<file path="src/rtl/temp_stats_pkg.sv">
// Shared definitions for the temperature window statistics block:
// FSM encoding, default geometry and the min_out reset pattern.
package temp_stats_pkg;

   typedef enum logic [2:0] {
      StIdle,
      StWrite,
      StScan,
      StDiv,
      StDone
   } state_e;

   localparam int unsigned DefDataW = 8;
   localparam int unsigned DefDepth = 10;

   // min_out resets to all ones: every bit takes this value
   localparam logic MinRstBit = 1'b1;

endpackage

</file>
<file path="src/rtl/temp_window_ram.sv">
// Inferred single-port sample RAM: synchronous write, registered 1-cycle read.
module temp_window_ram
   import temp_stats_pkg::*;
#(
   parameter int unsigned DATA_W = DefDataW,
   parameter int unsigned DEPTH  = DefDepth,
   localparam int unsigned ADDR_W = $clog2(DEPTH)
) (
   input  logic              clk_i,
   input  logic              we_i,
   input  logic [ADDR_W-1:0] addr_i,
   input  logic [DATA_W-1:0] wdata_i,
   output logic [DATA_W-1:0] rdata_o
);

   logic [DATA_W-1:0] mem_q [DEPTH];

   always_ff @(posedge clk_i) begin
      if (we_i) begin
         mem_q[addr_i] <= wdata_i;
      end
      rdata_o <= mem_q[addr_i];
   end

endmodule

</file>
<file path="src/rtl/temp_window_stats.sv">
// Sliding-window temperature statistics: stores samples in a circular RAM and,
// after every accepted sample, scans the window for sum/max/min and divides for the average.
module temp_window_stats
   import temp_stats_pkg::*;
#(
   parameter int unsigned DATA_W = DefDataW,
   parameter int unsigned DEPTH  = DefDepth,
   localparam int unsigned ADDR_W = $clog2(DEPTH),
   localparam int unsigned SUM_W  = DATA_W + $clog2(DEPTH + 1)
) (
   input  logic              clk,
   input  logic              rst,
   input  logic              clear,
   input  logic              in_valid,
   input  logic [DATA_W-1:0] in_data,
   output logic              in_ready,
   output logic              busy,
   output logic              stats_valid,
   output logic [SUM_W-1:0]  sum_out,
   output logic [DATA_W-1:0] avg_out,
   output logic [DATA_W-1:0] max_out,
   output logic [DATA_W-1:0] min_out,
   output logic [ADDR_W:0]   fill_count
);

   localparam int unsigned FillW = ADDR_W + 1;
   localparam int unsigned CntW  = $clog2(SUM_W);

   localparam logic [FillW-1:0]  FillMax = FillW'(DEPTH);
   localparam logic [ADDR_W-1:0] PtrMax  = ADDR_W'(DEPTH - 1);
   localparam logic [CntW-1:0]   DivLast = CntW'(SUM_W - 1);
   localparam logic [DATA_W-1:0] MinRst  = {DATA_W{MinRstBit}};

   state_e            state_q, state_d;
   logic [ADDR_W-1:0] wr_ptr_q, wr_ptr_d;
   logic [FillW-1:0]  fill_q, fill_d;
   logic [DATA_W-1:0] sample_q, sample_d;
   logic [FillW-1:0]  scan_cnt_q, scan_cnt_d;
   logic              rd_vld_q, rd_vld_d;
   logic              first_q, first_d;
   logic [SUM_W-1:0]  acc_sum_q, acc_sum_d;
   logic [DATA_W-1:0] acc_max_q, acc_max_d;
   logic [DATA_W-1:0] acc_min_q, acc_min_d;
   logic [SUM_W-1:0]  dq_q, dq_d;
   logic [FillW-1:0]  rem_q, rem_d;
   logic [CntW-1:0]   div_cnt_q, div_cnt_d;
   logic [SUM_W-1:0]  sum_out_q, sum_out_d;
   logic [DATA_W-1:0] avg_q, avg_d;
   logic [DATA_W-1:0] max_q, max_d;
   logic [DATA_W-1:0] min_q, min_d;

   logic              ram_we;
   logic [ADDR_W-1:0] ram_addr;
   logic [DATA_W-1:0] ram_rdata;
   logic [FillW:0]    trial;

   temp_window_ram #(
      .DATA_W(DATA_W),
      .DEPTH (DEPTH)
   ) u_ram (
      .clk_i  (clk),
      .we_i   (ram_we & ~rst),
      .addr_i (ram_addr),
      .wdata_i(sample_q),
      .rdata_o(ram_rdata)
   );

   always_comb begin
      state_d    = state_q;
      wr_ptr_d   = wr_ptr_q;
      fill_d     = fill_q;
      sample_d   = sample_q;
      scan_cnt_d = scan_cnt_q;
      rd_vld_d   = 1'b0;
      first_d    = first_q;
      acc_sum_d  = acc_sum_q;
      acc_max_d  = acc_max_q;
      acc_min_d  = acc_min_q;
      dq_d       = dq_q;
      rem_d      = rem_q;
      div_cnt_d  = div_cnt_q;
      sum_out_d  = sum_out_q;
      avg_d      = avg_q;
      max_d      = max_q;
      min_d      = min_q;
      ram_we     = 1'b0;
      ram_addr   = wr_ptr_q;
      // Restoring division: shift the next dividend bit into the partial remainder
      trial      = {rem_q, dq_q[SUM_W-1]};

      unique case (state_q)
         StIdle: begin
            if (in_valid) begin
               sample_d = in_data;
               state_d  = StWrite;
            end
         end
         StWrite: begin
            ram_we     = 1'b1;
            wr_ptr_d   = (wr_ptr_q == PtrMax) ? '0 : wr_ptr_q + 1'b1;
            if (fill_q != FillMax) begin
               fill_d = fill_q + 1'b1;
            end
            scan_cnt_d = '0;
            first_d    = 1'b1;
            acc_sum_d  = '0;
            state_d    = StScan;
         end
         StScan: begin
            if (scan_cnt_q != fill_q) begin
               ram_addr   = scan_cnt_q[ADDR_W-1:0];
               rd_vld_d   = 1'b1;
               scan_cnt_d = scan_cnt_q + 1'b1;
            end
            if (rd_vld_q) begin
               acc_sum_d = acc_sum_q + SUM_W'(ram_rdata);
               if (first_q || (ram_rdata > acc_max_q)) begin
                  acc_max_d = ram_rdata;
               end
               if (first_q || (ram_rdata < acc_min_q)) begin
                  acc_min_d = ram_rdata;
               end
               first_d = 1'b0;
            end
            if (scan_cnt_q == fill_q) begin
               dq_d      = acc_sum_d;
               rem_d     = '0;
               div_cnt_d = '0;
               state_d   = StDiv;
            end
         end
         StDiv: begin
            if (trial >= {1'b0, fill_q}) begin
               rem_d = trial[FillW-1:0] - fill_q;
               dq_d  = {dq_q[SUM_W-2:0], 1'b1};
            end else begin
               rem_d = trial[FillW-1:0];
               dq_d  = {dq_q[SUM_W-2:0], 1'b0};
            end
            div_cnt_d = div_cnt_q + 1'b1;
            // Publish on entry to DONE so the outputs are fresh while stats_valid is high
            if (div_cnt_q == DivLast) begin
               sum_out_d = acc_sum_q;
               avg_d     = dq_d[DATA_W-1:0];
               max_d     = acc_max_q;
               min_d     = acc_min_q;
               state_d   = StDone;
            end
         end
         StDone: begin
            state_d = StIdle;
         end
         default: begin
            state_d = StIdle;
         end
      endcase

      if (clear) begin
         state_d   = StIdle;
         wr_ptr_d  = '0;
         fill_d    = '0;
         sum_out_d = '0;
         avg_d     = '0;
         max_d     = '0;
         min_d     = MinRst;
         ram_we    = 1'b0;
      end
   end

   always_ff @(posedge clk) begin
      if (rst) begin
         state_q    <= StIdle;
         wr_ptr_q   <= '0;
         fill_q     <= '0;
         sample_q   <= '0;
         scan_cnt_q <= '0;
         rd_vld_q   <= 1'b0;
         first_q    <= 1'b0;
         acc_sum_q  <= '0;
         acc_max_q  <= '0;
         acc_min_q  <= '0;
         dq_q       <= '0;
         rem_q      <= '0;
         div_cnt_q  <= '0;
         sum_out_q  <= '0;
         avg_q      <= '0;
         max_q      <= '0;
         min_q      <= MinRst;
      end else begin
         state_q    <= state_d;
         wr_ptr_q   <= wr_ptr_d;
         fill_q     <= fill_d;
         sample_q   <= sample_d;
         scan_cnt_q <= scan_cnt_d;
         rd_vld_q   <= rd_vld_d;
         first_q    <= first_d;
         acc_sum_q  <= acc_sum_d;
         acc_max_q  <= acc_max_d;
         acc_min_q  <= acc_min_d;
         dq_q       <= dq_d;
         rem_q      <= rem_d;
         div_cnt_q  <= div_cnt_d;
         sum_out_q  <= sum_out_d;
         avg_q      <= avg_d;
         max_q      <= max_d;
         min_q      <= min_d;
      end
   end

   assign in_ready    = (state_q == StIdle);
   assign busy        = ~in_ready;
   assign stats_valid = (state_q == StDone);
   assign sum_out     = sum_out_q;
   assign avg_out     = avg_q;
   assign max_out     = max_q;
   assign min_out     = min_q;
   assign fill_count  = fill_q;

endmodule

</file>
<file path="config.mk">
export PLATFORM = ihp-sg13g2
export DESIGN_NAME = temp_window_stats
export DESIGN_NICKNAME = d
export VERILOG_FILES = /design/src/rtl/temp_stats_pkg.sv /design/src/rtl/temp_window_ram.sv /design/src/rtl/temp_window_stats.sv
export SDC_FILE = /design/constraint.sdc
export NUM_CORES = 1
export LEC_CHECK = 0
export ABC_CLOCK_PERIOD_IN_PS = 2350
export BUFFER_PORTS_ARGS = -buffer_cell sg13g2_buf_4
export CAP_MARGIN = 20
export CELL_PAD_IN_SITES_DETAIL_PLACEMENT = 1
export CELL_PAD_IN_SITES_GLOBAL_PLACEMENT = 1
export CORE_MARGIN = 22
export CORE_UTILIZATION = 30
export CTS_CLUSTER_SIZE = 7
export DETAILED_ROUTE_END_ITERATION = 8
export PLACE_DENSITY_LB_ADDON = 0.25
export SLEW_MARGIN = 20
export SYNTH_ARGS = -nofsm -noshare
export SYNTH_HDL_FRONTEND = slang
export SYNTH_SLANG_ARGS = --single-unit
</file>
<file path="constraint.sdc">
create_clock -name clk -period 2.35 [get_ports clk]
set_clock_uncertainty 0.2 [all_clocks]
set_input_delay 0.47 -clock clk [delete_from_list [all_inputs] [get_ports clk]]
set_output_delay 0.47 -clock clk [all_outputs]
set_load 0.03 [all_outputs]
</file>
-- After elaboration in Yosys (flattened, before gate mapping)
Memories as Yosys holds them, arrays and structs flattened. A register that Yosys moved wholly into a read port is not among the register bits.
Cells that the tools add are included.
W data, S select, Z words.
- register bits: 112
- memory bits (writable): 80
- input port bits: 12
- memories: 1
- memory list (memory ; depth ; bits a word ; rd ports ; clocked after memory_dff ; write ports ; line ; RTL):
    u_ram.mem_q ; 10 ; 8 ; 1 ; 1 ; 1 ; temp_window_ram.sv:16 ; logic [DATA_W-1:0] mem_q [DEPTH];
- $add $sub $neg: 6
- $lt $le $gt $ge: 3
- eq/ne operators: 14
- muxes and demuxes: 26
- bitwise operators: 4
- reduce and logical (&&, ||, !) cells: 16
- operators by type and width (kind ; number):
    $pmux W12 S2 ; 2
    $mux W12 ; 2
    $pmux W5 S2 ; 2
    $mux W4 ; 4
    $mux W5 ; 3
    $add A12 B8 Y12 ; 1
    $pmux W3 S4 ; 1
    $reduce_and A2 Y1 ; 6
    $add A5 B1 Y5 const B ; 2
    $ne A2 B2 Y1 const B ; 5
    $mux W3 ; 3
    $reduce_and A3 Y1 ; 3
    $add A4 B1 Y4 const B ; 2
    $eq A4 B4 Y1 const B ; 2
    $gt A8 B8 Y1 ; 1
    $lt A8 B8 Y1 ; 1
    $pmux W4 S2 ; 1
    $mux W1 ; 7
    $eq A3 B2 Y1 const B ; 2
    $ge A6 B5 Y1 ; 1
    $eq A5 B5 Y1 ; 1
    $ne A5 B4 Y1 const B ; 1
    $ne A5 B5 Y1 ; 1
    $sub A5 B5 Y5 ; 1
    other kinds (9) ; 14

-- Depth between registers and ports, before layout
Gate-level depths: netlist of the first run.
- word-level depth: 6
- gate-level depth with buffers: 12
- mapped depth without buffers: 8

-- By module
A second synthesis of the first run with hierarchy kept.
- cell total of the unflattened synthesis: 1073
- area total of the unflattened synthesis: 19090.4 µm²
- by module, submodules not included (module ; instances ; cells each ; area each (µm²) ; seq. area each (µm²)):
    temp_window_stats ; 1 ; 796 ; 11789.3 ; 5486.7
    temp_window_ram ; 1 ; 277 ; 7301.1 ; 4311.0

-- Worst setup path after synthesis of the first run
No wires, ideal clock.
- path type: register to register
- start: register fill_q[3], in the netlist fill_count[3]
- end: memory u_ram.mem_q[8][0] (netlist bit)
- library setup time: 122 ps
- arrival: 1577 ps
- path slack: 451 ps
- stages on the path, launching flop included: 13
- cells stage by stage: dfrbpq_1 -> buf_1 -> xnor2_1 -> nand3_1 -> o21ai_1 -> buf_4 -> buf_4 -> nand2b_1 -> o21ai_1 -> nand4_1 -> nor2b_1 -> buf_2 -> mux2_1
- word-level cells in the longest chain between the ends: 3
- RTL lines (what ; line ; RTL):
    start, declared ; temp_window_stats.sv:36 ; logic [FillW-1:0] fill_q, fill_d;
    start signal, assigned ; temp_window_stats.sv:192 ; fill_q <= fill_d;
    $ne A5 B5 Y1 ; temp_window_stats.sv:110 ; if (scan_cnt_q != fill_q) begin
    $mux W4 ; temp_window_stats.sv:110 ;
    $mux W4 ; temp_window_stats.sv:91 ; unique case (state_q)
    end, declared ; temp_window_ram.sv:16 ;
Every way passes these cells.

-- Worst setup path after layout of the first run
- start: register acc_sum_q[0]
- end: register acc_sum_q[8]
- word-level cells in the longest chain between the ends: 3
- RTL lines (what ; line ; RTL):
    start, declared ; temp_window_stats.sv:41 ; logic [SUM_W-1:0] acc_sum_q, acc_sum_d;
    start signal, assigned ; temp_window_stats.sv:197 ; acc_sum_q <= acc_sum_d;
    $add A12 B8 Y12 ; temp_window_stats.sv:116 ; acc_sum_d = acc_sum_q + SUM_W'(ram_rdata);
    $mux W12 ; temp_window_stats.sv:115 ; if (rd_vld_q) begin
    $pmux W12 S2 ; temp_window_stats.sv:91 ;
Every way passes these cells.
A chain may end at the register's enable or synchronous reset.

==> results of run 1 <==
-- cell usage in the layout, fill, tap and decap left out, types with 3 or more instances in the layout --
master | synthesis | layout
nor2_1 | 52 | 52
o21ai_1 | 34 | 34
xnor2_1 | 28 | 28
buf_8 | 3 | 35
and2_1 | 18 | 18
xor2_1 | 11 | 11
nand2_1 | 144 | 144
or2_1 | 9 | 9
nand3b_1 | 3 | 3
a22oi_1 | 41 | 41
nand2b_1 | 32 | 32
nor4_2 | 3 | 3
buf_4 | 3 | 55
a21oi_1 | 109 | 109
a21o_1 | 13 | 13
dfrbpq_1 | 200 | 200
buf_2 | 24 | 5
nand4_1 | 11 | 11
a221oi_1 | 13 | 13
inv_1 | 29 | 37
buf_16 | 2 | 16
buf_1 | 73 | 103
nand3_1 | 32 | 32
tiehi | 1 | 200
and4_1 | 6 | 6
mux2_1 | 102 | 102
nor3_1 | 28 | 28
a21oi_2 | 5 | 5
and3_1 | 4 | 4
nor4_1 | 4 | 4
nor2b_1 | 19 | 19
-- power groups by stage --
stage | Combinational, mW | Sequential (mW) | Clock, mW
finish | 0.263 | 4.69 | 3.11
global route | 0.300 | 4.69 | 3.32
CTS | 0.264 | 4.69 | 3.18
detailed placement | 0.262 | 4.73 | 0
global placement | 0.258 | 4.73 | 0
floorplan | 0.204 | 4.71 | 0
-- critical path: stages (launching register included) --
cell      delay [ps]
dfrbpq_1         260
a22oi_1          120
o21ai_1          240
a21oi_2          180
o21ai_1          120
buf_2            120
nand4_1          110
nand4_1           70
buf_1            200
buf_1            200
nand2_2           80
a221oi_1         160
-- repair_timing --
action                     4_1_cts  5_1_grt
setup buffers                    0        7
setup endpoints to repair        0       39
hold buffers                     0        0
-- registers in the layout (all words and copies together) (netlist names) --
signal / count
u_ram.mem_q: 80
min_out: 8
max_out: 8
acc_sum_q: 12
avg_out: 8
scan_cnt_q: 5
rem_q: 5
fill_count: 5
first_q: 1
sum_out: 12
acc_max_q: 8
div_cnt_q: 4
rd_vld_q: 1
sample_q: 8
state_q: 3
acc_min_q: 8
wr_ptr_q: 4
dq_q: 12
u_ram.rdata_o: 8
-- area by class of cell --
class	instances	area, sq um	share of cell area (%)
inverters	29	158	0.707
tie cells	200	1450	6.50
clock buffers	49	1500	6.73
multi-input cells	727	7740	34.7
repair buffers	165	1640	7.34
flip-flops and latches	200	9800	43.9
clock inverters	8	43.5	0.195
-- metal layers --
layer   share of wire (%)  track usage, %
Metal4                2.6               0
Metal2                 54            14.7
Metal5                  0               0
Metal3                 44            9.41
-- final timing paths --
kind | cells after the start | start | end
min | 3 | in_data[5] | sample_q[5]$_SDFFE_PP0P_
min reg2reg | 2 | rem_q[1]$_SDFFE_PP0P_ | rem_q[1]$_SDFFE_PP0P_
max reg2reg | 11 | acc_sum_q[0]$_SDFFE_PP0P_ | acc_sum_q[8]$_SDFFE_PP0P_
max | 11 | acc_sum_q[0]$_SDFFE_PP0P_ | acc_sum_q[8]$_SDFFE_PP0P_
-- through the flow --
step | std cells | area (sq um)
final | 1378 | 22300
after global routing | 1378 | 22300
after CTS | 1371 | 22300
after detailed placement | 1314 | 20700
after global placement | 1314 | 20700
after floorplan | 1261 | 20100
-- cells by family (layout without fill, tap and decap cells) --
logic type	count (synthesis)	in the layout	share of synthesized area (%)
and+or+nand+nor	371	371	16.9
other	1	200	0.0389
DFF	200	200	52.5
AOI/OAI and AO/OA	215	215	11.6
xor gates and xnor gates	39	39	3.03
muxes	102	102	9.92
buffers and inverters	134	251	5.95
==> metrics.yaml, run 1 <==
powerDensity_nw_per_um2: 361
num_antenna_cells: 0
grt-ovfl-total: 0
taps: 0
finalCritPeriodShare_pct: 94.0
comb_power_share_pct: 3.3
drv_fanout: 1
tightestPinTransition_ps: 399
cp-end-kind: "flip-flop"
drtPass1Iterations: 4
grt_antenna_before_repair: 0
tns_ps: 0
area_delta_synth_final_pct: 19.7
nets: 1384
ys.flop_type: "dfrbpq_1"
swShare_pct: 16.0
status: "finished with violations"
min_period_ps: 2210
grt_max_degree: 17
relSlewSlack_pct: 84.1
p_clk_share_pct: 38.6
ff2ff_setup_slack_ps: 140
crit_type: "reg2reg"
wl_microns: 37600
clk_path_buf_depth: 3
hold_violations: 0
hold_path_class: "in2reg"
p_total_mw: 8.06
yosysTopAreaCellShare_pct: 52.5
coreArea_sq_um: 61200
dieArea_sq_um: 86100
layout-drive-gt1-share_pct: 8.78
violations: "max-fanout violations"
insertion_delay_ps: 370
peakVddDrop_mv: 9.77
whs_ps: 67.6
preCtsSetupSlack_ps: 81.4
post_cts_resized: 0
ys.warnings.count: 1
synthTopCellsByArea: "dfrbpq_1 53%, mux2_1 9.9%, nand2_1 5.6%, a21oi_1 5.3%, buf_1 2.8%"
maxCapViolations: 0
metal3_length_microns: 16400
seqPwrFrac_pct: 58.2
synth.most_common_cell: "dfrbpq_1"
slew_viol_final: 0
floorplan.rows: 65
power.switching_mw: 1.29
wl_per_cell_microns: 27.3
setup_ws_ps: 141
postRouteAntennaNets: 0
n_fill_cell: 4252
synth_commonest_cells: "200 x dfrbpq_1, 144 x nand2_1, 109 x a21oi_1"
viasPerCell: 5.67
hpwl_microns: 28900
grt_pass1_wl_microns: 59100
final-setup-viol-count: 0
required_ps: 2380
cts_num_sinks: 200
max_freq_mhz: 453
internal_power_mw: 6.77
dr_total_vias: 7816
grt_use_total_pct: 5.89
numPortBuffers: 55
dr_wl_metal4_microns: 971
htreeDepth: 5
wl_metal2_microns: 20200
place_congestion: 0.485
final_util_pct: 36.5
arrival_ps: 2240
avgSynthCellArea_sq_um: 17.6
route.detailed.drc: 0
ys_seq_elements: 200
cts-root-buf: "buf_8"
critPathMaxFanout: 8
grt_pass1_vias: 8521
die_y_microns: 293
synth_largest_area_cell: "dfrbpq_1"
syn_inst: 1062
worstSetupStartpointType: "flip-flop"
numCtsBuffers: 49
path_clk_slew_ps: 30
yosysSeqAreaShare_pct: 52.5
initial_core_util_pct: 30.5
io_pins: 56
yosysUniqueCellTypes: 35
die_x_microns: 293
power.leakage_nw: 2430
rsz0062_at_grt: "yes"
drt_iter0_drc: 270
cts_tree: "done"
synth_area_sq_um: 18700
Note: power is estimated with default switching activity, not from simulation.
==> run 2, diff against run 1 <==
--- a/config.mk
+++ b/config.mk
@@ -6,7 +6,6 @@
 export NUM_CORES = 1
 export LEC_CHECK = 0
 export ABC_CLOCK_PERIOD_IN_PS = 2350
-export BUFFER_PORTS_ARGS = -buffer_cell sg13g2_buf_4
 export CAP_MARGIN = 20
 export CELL_PAD_IN_SITES_DETAIL_PLACEMENT = 1
 export CELL_PAD_IN_SITES_GLOBAL_PLACEMENT = 1
@@ -14,6 +13,7 @@
 export CORE_UTILIZATION = 30
 export CTS_CLUSTER_SIZE = 7
 export DETAILED_ROUTE_END_ITERATION = 8
+export DONT_BUFFER_PORTS = 1
 export PLACE_DENSITY_LB_ADDON = 0.25
 export SLEW_MARGIN = 20
 export SYNTH_ARGS = -nofsm -noshare
==> run 2 against run 1 <==
Final cell count down 4.0%. Register-to-register slack better by 40 ps. The flow finishes with violations (negative hold slack, max-fanout violations). Worst setup slack better by 43 ps. Sequential share of layout area up 1.3 points. Critical path type unchanged. Largest cell class unchanged. Count of clock-buffer cells in the layout unchanged.
==> metrics.yaml, run 2 (synthesis gave the netlist of run 1 again) <==
stdcell_count: 1323  # -4.0%
metal4_usage_pct: 0  # unchanged
startpoint: "scan_cnt_q[3]$_SDFFE_PP0P_"
route.detailed.drc: 0  # unchanged
metal2_usage_pct: 14.8  # +0.040 points
maxCapViolations: 0  # unchanged
arrival_ps: 2230  # about the same
hold_path_class: "in2reg"
grt_antenna_before_repair: 0  # unchanged
largest_reg_flops: 80  # unchanged
setup_ws_ps: 183  # +42.7 ps
numCtsBuffers: 49  # unchanged
cpMostUsedCell: "mux2_1"
final-setup-viol-count: 0  # unchanged
insertion_delay_ps: 380  # about the same
ff2ff_setup_slack_ps: 180  # +40 ps
viasPerCell: 5.77  # +1.8%
seq_area_sq_um: 9800  # unchanged
grt_pass1_wl_microns: 58600  # -0.88%
hpwl_microns: 28700  # -0.93%
num_antenna_cells: 0  # unchanged
violations: "negative hold slack, max-fanout violations"
whs_endpoint: "div_cnt_q[2]$_SDFFE_PP0P_"
grt_max_degree: 52  # +35
top_usage_layer: "Metal2"
power.leakage_nw: 2470  # +1.5%
layout-drive-gt1-share_pct: 5.37  # -3.4 points
floorplan.rows: 65  # unchanged
crit_chain: "xnor2_1 -> nand3_1 -> o21ai_1 -> buf_2 -> mux2_1 -> nor2_1 -> nand2_1 -> buf_1 -> mux2_1"
tns_ps: 0  # unchanged
mostFrequentLayoutCells: "200 x dfrbpq_1, 200 x tiehi, 144 x nand2_1, 109 x a21oi_1, 102 x mux2_1"
post_cts_resized: 0  # unchanged
grt_use_total_pct: 5.89  # about the same
rsz0062_at_grt: "no"
metal3_usage_pct: 9.37  # -0.044 points
tightestPinTransition_ps: 474  # +75.4 ps
grt_pass1_vias: 8169  # -4.1%
drt_iter0_drc: 271  # +0.37%
reg2regPathDepth: 9  # -2
reg2reg_from: "scan_cnt_q[3]$_SDFFE_PP0P_"
area_delta_synth_final_pct: 16.2
critPathMaxFanout: 8  # unchanged
multiInputGateArea_sq_um: 7740  # unchanged
top_register: "u_ram.mem_q"
drv_fanout: 1  # unchanged
crit_cells: 9  # -2
dieArea_sq_um: 86100  # unchanged
cts_tree: "done"
numPortBuffers: 0  # -100%
cts-root-buf: "buf_8"
initial_core_util_pct: 30.5  # unchanged
p_total_mw: 8.06  # about the same
max_freq_mhz: 462  # +2.0%
taps: 0  # unchanged
place_congestion: 0.481  # -0.83%
min_path_cells: 1  # -2
powerDensity_nw_per_um2: 371  # +2.9%
wl_per_cell_microns: 28.7  # +5.4%
dr_total_vias: 7637  # -2.3%
worstSetupStartpointType: "flip-flop"
metal3_length_microns: 16600  # +1.3%
finalCritPeriodShare_pct: 92.2  # -1.8 points
n_fill_cell: 4262  # +0.24%
cts_num_sinks: 200  # unchanged
wl_metal2_microns: 20800  # +2.9%
die_y_microns: 293  # unchanged
path_buf_inv: 2  # -1
required_ps: 2410  # +30 ps
dr_wl_metal4_microns: 600  # -38%
crit_family: "buffers and inverters"
io_pins: 56  # unchanged
postRouteAntennaNets: 0  # unchanged
nets: 1329  # -4.0%
path_clk_slew_ps: 30  # about the same
crit_type: "reg2reg"
htreeDepth: 5  # unchanged
cp-end-kind: "flip-flop"
cp_slowest_cell: "o21ai_1"
coreArea_sq_um: 61200  # unchanged
preCtsSetupSlack_ps: 111  # +29.6 ps
drtPass1Iterations: 4  # unchanged
relSlewSlack_pct: 81.1  # -3.0 points
min_period_ps: 2170  # -42.7 ps
peakVddDrop_mv: 7.19  # -26%
status: "finished with violations"
crit_path_max_incr_delay_ps: 250  # about the same
whs_ps: -33.7  # -101 ps
die_x_microns: 293  # unchanged
clk_path_buf_depth: 3  # unchanged
dp.cells: 1246  # -5.2%
grt-ovfl-total: 0  # unchanged
r2r-end: "u_ram.mem_q[7][6]$_DFFE_PP_"
hold_violations: 36  # +36
slew_viol_final: 0  # unchanged
wl_microns: 38000  # +1.2%
hp-start: "rst"
run 2: what timing repair did:
item / CTS / global route
endpoints found under the hold margin: 15 / 0
setup endpoints to repair: 0 / 4
setup buffers: 0 / 6
hold buffers: 14 / 0
run 2: where the power goes:
part / internal [mW] / switching (mW) / total (mW)
logic: 0.0829 / 0.169 / 0.252
registers: 4.65 / 0.0409 / 4.69
clock network: 2.03 / 1.07 / 3.11
run 2: worst max path at each step:
stage / endpoint / slack, ps
2_1_floorplan: u_ram.mem_q[8][0]$_DFFE_PP_ / 450
3_3_place_gp: acc_sum_q[10]$_SDFFE_PP0P_ / 190
3_5_place_dp: acc_sum_q[10]$_SDFFE_PP0P_ / 110
4_1_cts: acc_sum_q[10]$_SDFFE_PP0P_ / 90
5_1_grt: u_ram.mem_q[7][6]$_DFFE_PP_ / 8
6_report: u_ram.mem_q[7][6]$_DFFE_PP_ / 180
run 2: per-layer routing:
layer	vias up	share of wire (%)
Metal1	4113	-
Metal2	3462	55
Metal3	62	44
Metal4	0	1.6
Metal5	-	0
run 2: metrics by stage:
| step | util, % | hold WS [ps] | instance area [sq um] |
|---|---|---|---|
| 3_3_place_gp | 32.5 | 77.9 | 19900 |
| 2_1_floorplan | - | 62.5 | 20100 |
| 6_report | 35.4 | -33.7 | 21700 |
| 4_1_cts | 35.4 | 14.9 | 21600 |
| 3_5_place_dp | 32.5 | 81.5 | 19900 |
| 5_1_grt | 35.4 | 41.2 | 21700 |
run 2: layout make-up:
type,count,share of cell area (%)
flip-flops and latches,200,45.2
multi-input cells,727,35.7
clock buffers,49,6.93
tie cells,200,6.69
repair buffers,110,4.58
inverters,29,0.728
clock inverters,8,0.201
run 2: worst reg2reg max path: cells and delay by family (launching register included):
family	cells	stage delay, ps
buffers and inverters	2	450
AND/OR/NAND/NOR	3	390
multiplexers	2	390
AO/OA/AOI/OAI	1	250
flip-flops	1	240
XOR/XNOR	1	120
